`src/rtl/quad_pkg.sv`:
```
// Shared quadrature-state encodings and the per-update transition classifier.
// States are {a,b}; the forward (CW) order is 11 -> 01 -> 00 -> 10 -> 11.
package quad_pkg;

  localparam logic [1:0] ST_11 = 2'b11;
  localparam logic [1:0] ST_01 = 2'b01;
  localparam logic [1:0] ST_00 = 2'b00;
  localparam logic [1:0] ST_10 = 2'b10;

  localparam logic signed [3:0] ACC_DETENT = 4'sd4;

  typedef enum logic [1:0] {
    D_NONE,
    D_UP,
    D_DOWN,
    D_ILL
  } delta_t;

  function automatic delta_t quad_delta(input logic [1:0] prev, input logic [1:0] cur);
    delta_t d;
    d = D_NONE;
    if (prev != cur) begin
      // Gray sequence: both bits flipping at once cannot be a single legal step
      if ((prev ^ cur) == 2'b11) begin
        d = D_ILL;
      end else begin
        case (prev)
          ST_11:   d = (cur == ST_01) ? D_UP : D_DOWN;
          ST_01:   d = (cur == ST_00) ? D_UP : D_DOWN;
          ST_00:   d = (cur == ST_10) ? D_UP : D_DOWN;
          default: d = (cur == ST_11) ? D_UP : D_DOWN;
        endcase
      end
    end
    return d;
  endfunction

endpackage

```
`src/rtl/quad_counter_glitch_filter.sv`:
```
// One encoder channel: 2-flop synchronizer, then a FILTER_LEN-deep sample history on tick.
// The level only moves when the whole history agrees; mixed histories hold the last level.
module glitch_filter #(
  parameter int FILTER_LEN = 8
) (
  input  logic clk,
  input  logic reset,
  input  logic tick,
  input  logic raw,
  output logic level
);

  logic [1:0]            sync_q, sync_d;
  logic [FILTER_LEN-1:0] hist_q, hist_d;
  logic                  level_q, level_d;

  always_comb begin
    sync_d  = {sync_q[0], raw};
    hist_d  = hist_q;
    level_d = level_q;
    if (tick) begin
      hist_d = {hist_q[FILTER_LEN-2:0], sync_q[1]};
      if (&hist_d) begin
        level_d = 1'b1;
      end else if (~|hist_d) begin
        level_d = 1'b0;
      end
    end
  end

  always_ff @(posedge clk or posedge reset) begin
    if (reset) begin
      sync_q  <= 2'b11;
      hist_q  <= {FILTER_LEN{1'b1}};
      level_q <= 1'b1;
    end else begin
      sync_q  <= sync_d;
      hist_q  <= hist_d;
      level_q <= level_d;
    end
  end

  assign level = level_q;

endmodule

```
`src/rtl/quad_counter.sv`:
```
// Debounced rotary-encoder decoder driving a bounded (wrapping or saturating) position count.
// value/step/dir update one clk after the debounced pair returns to the 11 detent.
module quad_counter
  import quad_pkg::*;
#(
  parameter int WIDTH      = 5,
  parameter int SAMPLE_DIV = 10,
  parameter int FILTER_LEN = 8,
  parameter int WRAP       = 1
) (
  input  logic             clk,
  input  logic             reset,
  input  logic             a,
  input  logic             b,
  input  logic             clear_err,
  output logic [WIDTH-1:0] value,
  output logic             step,
  output logic             dir,
  output logic             err
);

  localparam logic [WIDTH-1:0] VMAX = {WIDTH{1'b1}};

  logic [SAMPLE_DIV-1:0] presc_q, presc_d;
  logic                  tick;
  logic                  a_db, b_db;
  logic [1:0]            ab_cur;
  delta_t                delta;
  logic signed [3:0]     delta_v, acc_sum;

  logic [1:0]        quad_q, quad_d;
  logic signed [2:0] acc_q, acc_d;
  logic [WIDTH-1:0]  value_q, value_d;
  logic              step_q, step_d;
  logic              dir_q, dir_d;
  logic              err_q, err_d;
  logic              err_set;

  assign presc_d = presc_q + 1'b1;
  assign tick    = &presc_q;

  glitch_filter #(.FILTER_LEN(FILTER_LEN)) u_filt_a (
    .clk   (clk),
    .reset (reset),
    .tick  (tick),
    .raw   (a),
    .level (a_db)
  );

  glitch_filter #(.FILTER_LEN(FILTER_LEN)) u_filt_b (
    .clk   (clk),
    .reset (reset),
    .tick  (tick),
    .raw   (b),
    .level (b_db)
  );

  assign ab_cur  = {a_db, b_db};
  assign delta   = quad_delta(quad_q, ab_cur);
  assign delta_v = (delta == D_UP) ? 4'sd1 : (delta == D_DOWN) ? -4'sd1 : 4'sd0;
  assign acc_sum = $signed({acc_q[2], acc_q}) + delta_v;

  always_comb begin
    quad_d  = quad_q;
    acc_d   = acc_q;
    value_d = value_q;
    step_d  = 1'b0;
    dir_d   = dir_q;
    err_set = 1'b0;
    case (delta)
      D_ILL: begin
        err_set = 1'b1;
        acc_d   = 3'sd0;
        quad_d  = ab_cur;
      end
      D_UP, D_DOWN: begin
        quad_d = ab_cur;
        acc_d  = $signed(acc_sum[2:0]);
        if (ab_cur == ST_11) begin
          // Back at the detent: only a complete 4-transition turn counts
          acc_d = 3'sd0;
          if (acc_sum == ACC_DETENT) begin
            dir_d = 1'b1;
            if (WRAP != 0 || value_q != VMAX) begin
              value_d = value_q + 1'b1;
              step_d  = 1'b1;
            end
          end else if (acc_sum == -ACC_DETENT) begin
            dir_d = 1'b0;
            if (WRAP != 0 || value_q != '0) begin
              value_d = value_q - 1'b1;
              step_d  = 1'b1;
            end
          end
        end
      end
      default: ;
    endcase
    err_d = clear_err ? 1'b0 : (err_q | err_set);
  end

  always_ff @(posedge clk or posedge reset) begin
    if (reset) begin
      presc_q <= '0;
      quad_q  <= ST_11;
      acc_q   <= 3'sd0;
      value_q <= '0;
      step_q  <= 1'b0;
      dir_q   <= 1'b0;
      err_q   <= 1'b0;
    end else begin
      presc_q <= presc_d;
      quad_q  <= quad_d;
      acc_q   <= acc_d;
      value_q <= value_d;
      step_q  <= step_d;
      dir_q   <= dir_d;
      err_q   <= err_d;
    end
  end

  assign value = value_q;
  assign step  = step_q;
  assign dir   = dir_q;
  assign err   = err_q;

endmodule

```
`config.mk`:
```
export PLATFORM = ihp-sg13g2
export DESIGN_NAME = quad_counter
export DESIGN_NICKNAME = d
export VERILOG_FILES = /design/src/rtl/quad_pkg.sv /design/src/rtl/quad_counter_glitch_filter.sv /design/src/rtl/quad_counter.sv
export SDC_FILE = /design/constraint.sdc
export NUM_CORES = 1
export LEC_CHECK = 0
export ABC_AREA = 0
export BUFFER_PORTS_ARGS = -buffer_cell sg13g2_buf_2
export CORE_ASPECT_RATIO = 0.8
export CORE_MARGIN = 25
export CORE_UTILIZATION = 55
export DETAILED_ROUTE_END_ITERATION = 8
export PLACE_DENSITY = 0.74
export SYNTH_ARGS = -nofsm -noshare
export SYNTH_HDL_FRONTEND = slang
export SYNTH_SLANG_ARGS = --single-unit
```
`constraint.sdc`:
```
create_clock -name clk -period 3.4 [get_ports clk]
set_input_delay 0.34 -clock clk [delete_from_list [all_inputs] [get_ports clk]]
set_output_delay 0.34 -clock clk [all_outputs]
set_load 0.05 [all_outputs]
```
==> results by group, run 1 <==
STA
  – Max-fanout violation count: 0
  – Post-route setup TNS: 0 ps
  – Slew headroom: 81.2%
  – Hold Slack: 196 ps
  – Max-slew violation count: 0
  – Max Clk Rate: 667 MHz
  – # setup viols final: 0
  – Worst-Margin Slew: 471 ps
  – Worst Skew: 6.28 ps
  – Unrepaired setup endpoints after global routing: false
  – Crit share post-route: 44.1%
  – Tmin final: 1500 ps
  – Hold Fails Final Rpt: 0

Drt
  – # DRC: 0
  – Vias per Instance: 6.49
  – Final antenna-violating net count: 0
  – DRT Wirelength: 5820 um
  – Drt first pass iters: 4
  – Iter 0 DRT Violations: 137
  – Vias: 1,610
  – Drt wl/cell: 23.5 um

Job
  – Max-cap violations: 0

Logic synthesis
  – Compound-Gate Fraction of Synth Area: 8.15%
  – Register area share after synthesis: 52.3%
  – Synth top area share: 52.3%
  – Syn nets: 223
  – Yosys cell types: 30
  – Leading area contributor after synthesis: dfrbpq_1
  – Largest family of logic cells by synthesized area: simple AND/OR/NAND/NOR gates
  – Simple-Gate Fraction of Synth Area: 18.6%
  – Xor and xnor area share after synthesis: 7.92%
  – Syn Inst Count: 218
  – Avg Cell Area, Syn: 18.5 um^2
  – Post-synthesis mux area share: 6.75%
  – Yosys synthesis warning count: 1
  – Synth Register Bits: 43
  – Mapped Area: 4030 um^2
  – Synth area leaders: dfrbpq_1 (52%), mux2_1 (6.8%), xnor2_1 (5.4%), o21ai_1 (4.3%), nand2_1 (3.2%)

Layout
  – Fin area: 4240 um^2
  – Fill cells: 344
  – Fraction of layout cells with a size suffix above 1: 8.87%
  – Layout Nets: 250
  – Antenna cell count: 0
  – Area grow syn2layout: 5.27%
  – Utilization of the core after routing: 62.1%

Global routing
  – Largest net degree at the start of global routing: 9
  – Initial antenna violation count: 0
  – Total congestion overflow: 0
  – GR Util All Layers: 4.59%
  – First-pass GRT wire length: 9800 um
  – Vias in the first global route: 1,612

Floorplan
  – Die Wd: 146 um
  – Core Area: 6830 um^2
  – Die height: 127 um
  – Die area: 18,400 um^2
  – Std-Cell Rows: 19
  – N_taps: 0
  – Initial Util: 59.0%
  – IO Pins: 13

Power
  – Peak VDD IR: 0.988 mV
  – PwrDens: 212 nW/um^2
  – Clock power share: 23.3%
  – Psw: 115 uW
  – Net Sw Frac: 12.9%
  – Internal power: 782 uW
  – Comb pwr share: 1.1%
  – P_leak: 0.182 uW
  – Sequential power share: 75.6%
  – Pwr Total: 898 uW

Clocking
  – Hold Buf Count CTS: 0
  – Clock Latency Late Sink: 220 ps
  – CTS sink cnt: 43
  – Clk slew on worst S/H paths: 50 ps
  – Clock buffer count from CTS: 9
  – Post-CTS Setup Bufs: 0
  – CTS tree: done
  – Longest Clk Path Bufs: 2
  – Post_cts resized: 0
  – CTS root buf: buf_4
  – CTS H-tree lvls: 3

Worst setup path
  – CP most frequent cell: nand2_1
  – Register-to-register setup slack: 1900 ps
  – Crit end category: flop
  – Worst EP arrival: 1600 ps
  – CP max-delay cell: a221oi_1
  – Worst Path Required: 3500 ps
  – R2R Path End: value[1]
  – Slowest Stage Delay on Critical Path: 440 ps
  – Crit path cell chain: buf_1, nand2_1, nand2b_1, a221oi_1, nand2_1, xnor2_1
  – Worst R2R Start: quad_q[0]
  – Setup CP Type: reg2reg
  – Depth of the most critical reg-to-reg path: 6
  – Max FO, Critical Path: 8
  – CP startpoint kind: flop

Run status
  – Status: finished clean

Worst hold path
  – Hold crit path type: reg2reg
  – Hold Path Depth: 0
  – Hold endpoint: u_filt_b.sync_q[1]
  – Hold Path Origin: u_filt_b.sync_q[0]

Placement
  – Number of port buffers: 12
  – Placer Congestion: 0.489
  – DPL Wire Length: 4500 um
  – Dpl cell area: 4080 um^2
## registers in the layout, summed over array words and instances (netlist names)
signal and cells:
step 1, value 5, u_filt_b.hist_q 7, dir 1, acc_q 3, u_filt_a.level 1, quad_q 2, u_filt_a.sync_q 2
presc_q 10, u_filt_b.sync_q 2, u_filt_a.hist_q 7, err 1, u_filt_b.level 1
## worst max-delay path by stage
stage	from	slack (ps)	cells after the start	end
2_1_floorplan	reset	2100	1	acc_q[0]
3_3_place_gp	presc_q[0]	2050	5	u_filt_b.hist_q[3]
3_5_place_dp	quad_q[0]	1950	6	value[1]
4_1_cts	quad_q[0]	1930	6	value[1]
5_1_grt	quad_q[0]	1740	6	value[1]
6_report	quad_q[0]	1900	6	value[1]
## layer usage
metal,wire (um),GRT usage [%],vias up
Metal4,260,0,3
Metal2,3110,12.4,710
Metal5,7,0,-
Metal3,2440,6.71,48
Metal1,-,-,849
## layout make-up
class                           count  area, um^2  area share [%]
Sequential cell                    43        2110            49.7
Clock inverter                      5        27.2           0.642
Inverter                           11        59.9            1.41
Clock buffer                        9         131            3.08
Timing Repair Buffer               31         247            5.82
Multi-Input combinational cell    149        1670            39.4
## stage by stage
| step | setup WS [ps] | instances |
|---|---|---|
| floorplan | 2100 | 218 |
| detailed placement | 1950 | 234 |
| global route | 1740 | 248 |
| finish | 1900 | 248 |
| global placement | 2050 | 234 |
| CTS | 1930 | 248 |
## Yosys cell counts (all sizes together)
library cell  count
a21o              3
o21ai            19
and3              3
inv              11
dfrbpq           43
nand4             7
nor2b             1
a22oi             2
or2               1
nor2              8
a221oi            1
or3               3
and2              6
nand3b            2
nor3              4
nor4              6
mux2             15
a21oi             9
nand2            18
xnor2            15
nand3            10
xor2              7
nand2b            4
and4              5
buf              15
## worst max-delay path, delay by kind of cell (launching register included)
kind | cells | cell delay, ps
buf+inv | 1 | 180
flops | 1 | 260
compound gates | 1 | 440
xor+xnor | 1 | 120
simple gates | 3 | 390
## power by group through the flow
stage	Sequential, uW	Clock, uW	Combinational (uW)
4_1_cts	678	215	10.5
3_3_place_gp	687	0	10.1
6_report	679	209	10.1
3_5_place_dp	687	0	10.5
5_1_grt	678	234	11.4
2_1_floorplan	687	0	5.64
## layout by cell type (no fill, tap or decap), types with 2 or more instances in the layout
master and instances:
dfrbpq_1 43, o21ai_1 19, buf_1 19, nand2_1 18, inv_1 16, mux2_1 15
xnor2_1 15, buf_2 12, nand3_1 10, a21oi_1 9, buf_4 9, nor2_1 8
xor2_1 7, nand4_1 7, and2_1 6, and4_1 5, nor4_1 5, nand2b_1 4
nor3_1 4, a21o_1 3, and3_1 3, or3_1 3, nand3b_1 2, a22oi_1 2
## logic make-up (layout without fill, tap and decap cells)
| group | count (synthesis) | count (layout) |
|---|---|---|
| AND/OR/NAND/NOR | 78 | 78 |
| flip-flops | 43 | 43 |
| AO/OA/AOI/OAI | 34 | 34 |
| buffers and inverters | 26 | 56 |
| XOR/XNOR | 22 | 22 |
| multiplexers | 15 | 15 |
Note: power is estimated with default switching activity, not from simulation.
==> run 2: changes to the inputs <==
clock period = 1.45 ns   (was 3.4 ns; I/O delays follow)
==> run 2 against run 1 <==
Compared with the run above: clock-buffer cell count did not move; sequential cell count did not move; hold slack worse by 170 ps; first-iteration DRC count down 31%; power up 130%; largest power group unchanged; highest routed layer is now Metal4.
==> results by group, run 2 (synthesis gave the netlist of run 1 again) <==
Run status
  – Status: finished clean

Placement
  – Pre-CTS WS: 77.1 ps (-1870 ps)
  – Placer Congestion: 0.468 (-4.3%)
  – DPL Wire Length: 4370 um (-3.0%)
  – Number of port buffers: 12 (unchanged)

Worst setup path
  – CP startpoint kind: flop
  – Crit end category: flop
  – Crit path cell chain: and4_1, and4_1, nand3_1, buf_1, mux2_1
  – Crit path buffers/inverters: 1 (unchanged)
  – Setup CP Type: reg2reg
  – CP most frequent cell: and4_1
  – Critical Path Stages: 5 (-1)
  – Worst EP arrival: 1430 ps (-170 ps)
  – Slowest Stage Delay on Critical Path: 230 ps (-210 ps)
  – CP max-delay cell: dfrbpq_1
  – Worst Path Required: 1550 ps (-1950 ps)
  – Max FO, Critical Path: 6 (-2)
  – Crit path max-delay family: simple AND/OR/NAND/NOR gates
  – Depth of the most critical reg-to-reg path: 5 (-1)

Drt
  – # DRC: 0 (unchanged)
  – Drt wl/cell: 23.0 um (-2.1%)
  – Final antenna-violating net count: 0 (unchanged)
  – Vias per Instance: 6.41 (-1.3%)
  – Vias: 1,602 (-0.50%)
  – DRT Wirelength: 5740 um (-1.3%)
  – Iter 0 DRT Violations: 95 (-31%)
  – Drt first pass iters: 4 (unchanged)

Clocking
  – Hold Buf Count CTS: 0 (unchanged)
  – Clk slew on worst S/H paths: 40 ps (about the same)
  – Post_cts resized: 0 (unchanged)
  – Clock Latency Late Sink: 220 ps (about the same)
  – Longest Clk Path Bufs: 2 (unchanged)
  – Post-CTS Setup Bufs: 0 (unchanged)
  – CTS root buf: buf_4
  – Clock buffer count from CTS: 9 (unchanged)
  – CTS sink cnt: 43 (unchanged)
  – CTS H-tree lvls: 3 (unchanged)
  – CTS tree: done

Floorplan
  – Die Wd: 146 um (unchanged)
  – IO Pins: 13 (unchanged)
  – Die area: 18,400 um^2 (unchanged)
  – Std-Cell Rows: 19 (unchanged)
  – Die height: 127 um (unchanged)
  – Core Area: 6830 um^2 (unchanged)
  – Initial Util: 59.0% (unchanged)
  – N_taps: 0 (unchanged)

STA
  – Slack of the critical path: 124 ps (-1780 ps)
  – Max-fanout violation count: 0 (unchanged)
  – # setup viols final: 0 (unchanged)
  – Max Clk Rate: 754 MHz (+13%)
  – Worst Skew: 5.12 ps (-1.15 ps)
  – Slew headroom: 87.6% (+6.3 points)
  – Tmin final: 1330 ps (-172 ps)
  – Max-slew violation count: 0 (unchanged)
  – Unrepaired setup endpoints after global routing: false
  – Post-route setup TNS: 0 ps (unchanged)
  – Hold Fails Final Rpt: 0 (unchanged)
  – Worst-Margin Slew: 312 ps (-159 ps)
  – Crit share post-route: 91.5% (+47 points)

Worst hold path
  – Hold Path Depth: 2 (+2)
  – Hold crit path type: in2reg

Layout
  – Multi-input gate area: 1670 um^2 (unchanged)
  – Area grow syn2layout: 5.81%
  – Fill cells: 353 (+2.6%)
  – Register area: 2110 um^2 (unchanged)
  – Largest registers: presc_q (10), u_filt_a.hist_q (7), u_filt_b.hist_q (7)
  – Fraction of layout cells with a size suffix above 1: 10.4% (+1.5 points)
  – Layout Nets: 252 (+0.80%)
  – Biggest register: presc_q
  – Antenna cell count: 0 (unchanged)
  – Most common cell after layout, fill and taps aside: dfrbpq_1
  – Commonest non-fill, non-tap cells in the layout: dfrbpq_1 (43), o21ai_1 (19), nand2_1 (18)
  – Max reg flops: 10 (unchanged)

Global routing
  – GR Util All Layers: 4.59% (unchanged)
  – Largest net degree at the start of global routing: 9 (unchanged)
  – Initial antenna violation count: 0 (unchanged)
  – First-pass GRT wire length: 9880 um (+0.81%)
  – Total congestion overflow: 0 (unchanged)
  – Vias in the first global route: 1,632 (+1.2%)

Power
  – Pwr Total: 2110 uW (+130%)
  – Peak VDD IR: 4.83 mV (+390%)
  – P_leak: 0.180 uW (-0.82%)
  – PwrDens: 495 nW/um^2 (+130%)

Job
  – Max-cap violations: 0 (unchanged)
## run 2: cell count changes in the layout (fill, tap and decap cells not counted), sizes merged
cell / change
buf: +2
## run 2: cell type report
cell class,count,share of cell area [%]
Sequential cell,43,49.4
Multi-Input combinational cell,149,39.2
Inverter,11,1.40
Clock inverter,5,0.638
Timing Repair Buffer,33,6.30
Clock buffer,9,3.06
## run 2: worst paths after layout
kind / start / endpoint / slack (ps)
worst max-delay path: presc_q[0] / u_filt_a.hist_q[5] / 120
worst min-delay path: a / u_filt_a.sync_q[0] / 20
worst max register to register: presc_q[0] / u_filt_a.hist_q[5] / 120
worst min register to register: u_filt_a.sync_q[0] / u_filt_a.sync_q[1] / 200
max in group asynchronous: reset / presc_q[0] / 770
min in group asynchronous: reset / acc_q[0] / 310
## run 2: through the flow
step	utilization [%]	hold WS, ps	instances	instance area (um^2)
6_report	62.5	22.1	250	4260
5_1_grt	62.5	2.91	250	4260
4_1_cts	62.3	13.6	248	4250
3_5_place_dp	59.9	187	234	4090
3_3_place_gp	59.9	187	234	4090
2_1_floorplan	-	184	218	4030
## run 2: report_power, final
| group | switching (uW) | total (uW) | internal [uW] |
|---|---|---|---|
| logic | 17.4 | 24.9 | 7.46 |
| registers | 1.74 | 1590 | 1590 |
| clock network | 255 | 493 | 238 |
## run 2: layer usage
layer / wire, um / vias up / part of all wire [%] / GRT usage, %
Metal1: - / 852 / - / -
Metal2: 3280 / 725 / 57 / 12.5
Metal3: 2340 / 25 / 41 / 6.61
Metal4: 125 / 0 / 2.2 / 0
Metal5: 0 / - / 0 / 0
==> run 3: changes to the inputs <==
CELL_PAD_IN_SITES_DETAIL_PLACEMENT = 0   (was not set)
CELL_PAD_IN_SITES_GLOBAL_PLACEMENT = 1   (was not set)
CORE_UTILIZATION = 49   (was 55)
GPL_TIMING_DRIVEN = 1   (was not set)
PLACE_DENSITY = 0.78   (was 0.74)
==> run 3 against run 2 <==
Compared with the run above: die area rose by 7.6%; setup slack got worse by 18 ps; combinational power rose by 2%; clock-buffer cell count did not move; clock power barely moved; clock skew rose by 2.7 ps; critical endpoint is now u_filt_b.hist_q[2]; largest cell class unchanged.
==> results by group, run 3 (synthesis gave the netlist of run 1 again) <==
Run status
  – Status: finished clean

STA
  – Worst Skew: 7.80 ps (+2.68 ps)
  – Max Clk Rate: 744 MHz (-1.4%)
  – Hold Fails Final Rpt: 0 (unchanged)
  – Unrepaired setup endpoints after global routing: false
  – Tmin final: 1340 ps (+18.2 ps)
  – Max-slew violation count: 0 (unchanged)
  – # setup viols final: 0 (unchanged)
  – Max-fanout violation count: 0 (unchanged)
  – Slack of the critical path: 105 ps (-18.2 ps)
  – Crit share post-route: 92.7% (+1.3 points)
  – Worst-Margin Slew: 306 ps (-6.00 ps)
  – Slew headroom: 87.8% (+0.24 points)
  – Post-route setup TNS: 0 ps (unchanged)

Layout
  – Antenna cell count: 0 (unchanged)
  – Area grow syn2layout: 6.80%
  – Largest registers: presc_q (10), u_filt_a.hist_q (7), u_filt_b.hist_q (7)
  – Most common cell after layout, fill and taps aside: dfrbpq_1
  – Max reg flops: 10 (unchanged)
  – Layout Nets: 258 (+2.4%)
  – Biggest register: presc_q
  – Fraction of layout cells with a size suffix above 1: 9.38% (-1.0 points)
  – Commonest non-fill, non-tap cells in the layout: dfrbpq_1 (43), buf_1 (25), o21ai_1 (19)

Power
  – Peak VDD IR: 4.81 mV (-0.29%)
  – Internal power: 1840 uW (about the same)
  – PwrDens: 491 nW/um^2 (-0.80%)
  – P_leak: 0.250 uW (+39%)
  – Sequential power share: 75.3% (about the same)
  – Psw: 276 uW (+0.74%)
  – Clock power share: 23.5% (about the same)
  – Comb pwr share: 1.2% (about the same)
  – Net Sw Frac: 13.1% (+0.079 points)

Floorplan
  – Core Area: 8000 um^2 (+17%)
  – Die height: 131 um (+3.6%)
  – IO Pins: 13 (unchanged)
  – Die area: 19,800 um^2 (+7.6%)
  – Std-Cell Rows: 21 (+2)
  – N_taps: 0 (unchanged)
  – Initial Util: 50.4% (-8.7 points)
  – Die Wd: 151 um (+3.9%)

Worst hold path
  – Hold endpoint: u_filt_a.sync_q[0]
  – Hold Path Origin: a
  – Hold Path Depth: 2 (unchanged)
  – Hold crit path type: in2reg

Placement
  – Pre-CTS WS: 125 ps (+47.9 ps)
  – DPL Wire Length: 4070 um (-6.8%)
  – Number of port buffers: 12 (unchanged)
  – Placer Congestion: 0.460 (-1.7%)

Global routing
  – GR Util All Layers: 3.99% (-0.60 points)
  – Largest net degree at the start of global routing: 9 (unchanged)
  – Vias in the first global route: 1,584 (-2.9%)
  – Total congestion overflow: 0 (unchanged)
  – First-pass GRT wire length: 9250 um (-6.3%)
  – Initial antenna violation count: 0 (unchanged)

Job
  – Max-cap violations: 0 (unchanged)

Worst setup path
  – Setup CP Type: reg2reg
  – Register-to-register setup slack: 110 ps (-20 ps)
  – Worst EP arrival: 1450 ps (+20 ps)
  – CP startpoint kind: flop
  – CP most frequent cell: and4_1
  – Slowest Stage Delay on Critical Path: 230 ps (about the same)
  – Depth of the most critical reg-to-reg path: 5 (unchanged)
  – Max FO, Critical Path: 7 (+1)
  – CP max-delay cell: dfrbpq_1
  – Crit end category: flop
  – R2R Path End: u_filt_b.hist_q[2]
  – Worst R2R Start: presc_q[0]
  – Crit path cell chain: and4_1, and4_1, nand3_1, buf_1, mux2_1
  – Worst Path Required: 1560 ps (about the same)

Drt
  – Final antenna-violating net count: 0 (unchanged)
  – Vias: 1,557 (-2.8%)
  – DRT Wirelength: 5450 um (-5.0%)
  – # DRC: 0 (unchanged)
  – Vias per Instance: 6.08 (-5.1%)
  – Drt wl/cell: 21.3 um (-7.3%)
  – Drt first pass iters: 4 (unchanged)
  – Iter 0 DRT Violations: 62 (-35%)

Clocking
  – CTS sink cnt: 43 (unchanged)
  – Clk slew on worst S/H paths: 40 ps (about the same)
  – Longest Clk Path Bufs: 2 (unchanged)
  – Post-CTS Setup Bufs: 0 (unchanged)
  – CTS tree: done
  – Clock buffer count from CTS: 9 (unchanged)
  – CTS H-tree lvls: 3 (unchanged)
  – Hold Buf Count CTS: 0 (unchanged)
  – Post_cts resized: 0 (unchanged)
  – Clock Latency Late Sink: 230 ps (about the same)
  – CTS root buf: buf_4
==> run 3: per-stage QoR <==
stage               power, uW  hold slack, ps  cells  cell area (um^2)  util, %
global route             2170            3.81    256              4300     53.8
global placement         1640             186    242              4150     51.8
finish                   2110            22.5    256              4300     53.8
detailed placement       1640             187    242              4150     51.8
CTS                      2130            15.0    256              4300     53.8
floorplan                1620             184    218              4030        -
==> run 3: critical path, delay by kind of cell (launching register included) <==
kind,cells,cell delay (ps)
and+or+nand+nor,3,620
muxes,1,170
DFF,1,230
buffers and inverters,1,210
==> run 3: power by group through the flow <==
| stage | logic (uW) | registers [uW] | clock network, uW |
|---|---|---|---|
| 6_report | 25.4 | 1590 | 496 |
| 5_1_grt | 29.1 | 1590 | 551 |
| 4_1_cts | 26.3 | 1590 | 510 |
| 3_5_place_dp | 26.1 | 1610 | 0 |
| 3_3_place_gp | 25.7 | 1610 | 0 |
| 2_1_floorplan | 13.2 | 1610 | 0 |
==> run 3: cell type report <==
type,instances,area (um^2)
clock buffers,9,131
repair buffers,39,308
inverters,11,59.9
multi-input cells,149,1670
flip-flops and latches,43,2110
fillers,444,3700
clock inverters,5,27.2
==> run 3: worst max-delay path by stage <==
stage / start / to / slack (ps)
global placement: presc_q[0] / u_filt_b.hist_q[0] / 170
CTS: presc_q[0] / u_filt_b.hist_q[2] / 100
floorplan: u_filt_a.level / value[3] / 290
global route: presc_q[0] / u_filt_b.hist_q[2] / 10
detailed placement: presc_q[0] / u_filt_b.hist_q[1] / 130
finish: presc_q[0] / u_filt_b.hist_q[2] / 110
==> run 3: per-layer routing <==
metal	wire length [um]	track usage (%)	vias up
Metal3	2490	6.57	12
Metal4	26	0	0
Metal2	2940	9.74	684
Metal1	-	-	861
Metal5	0	0	-
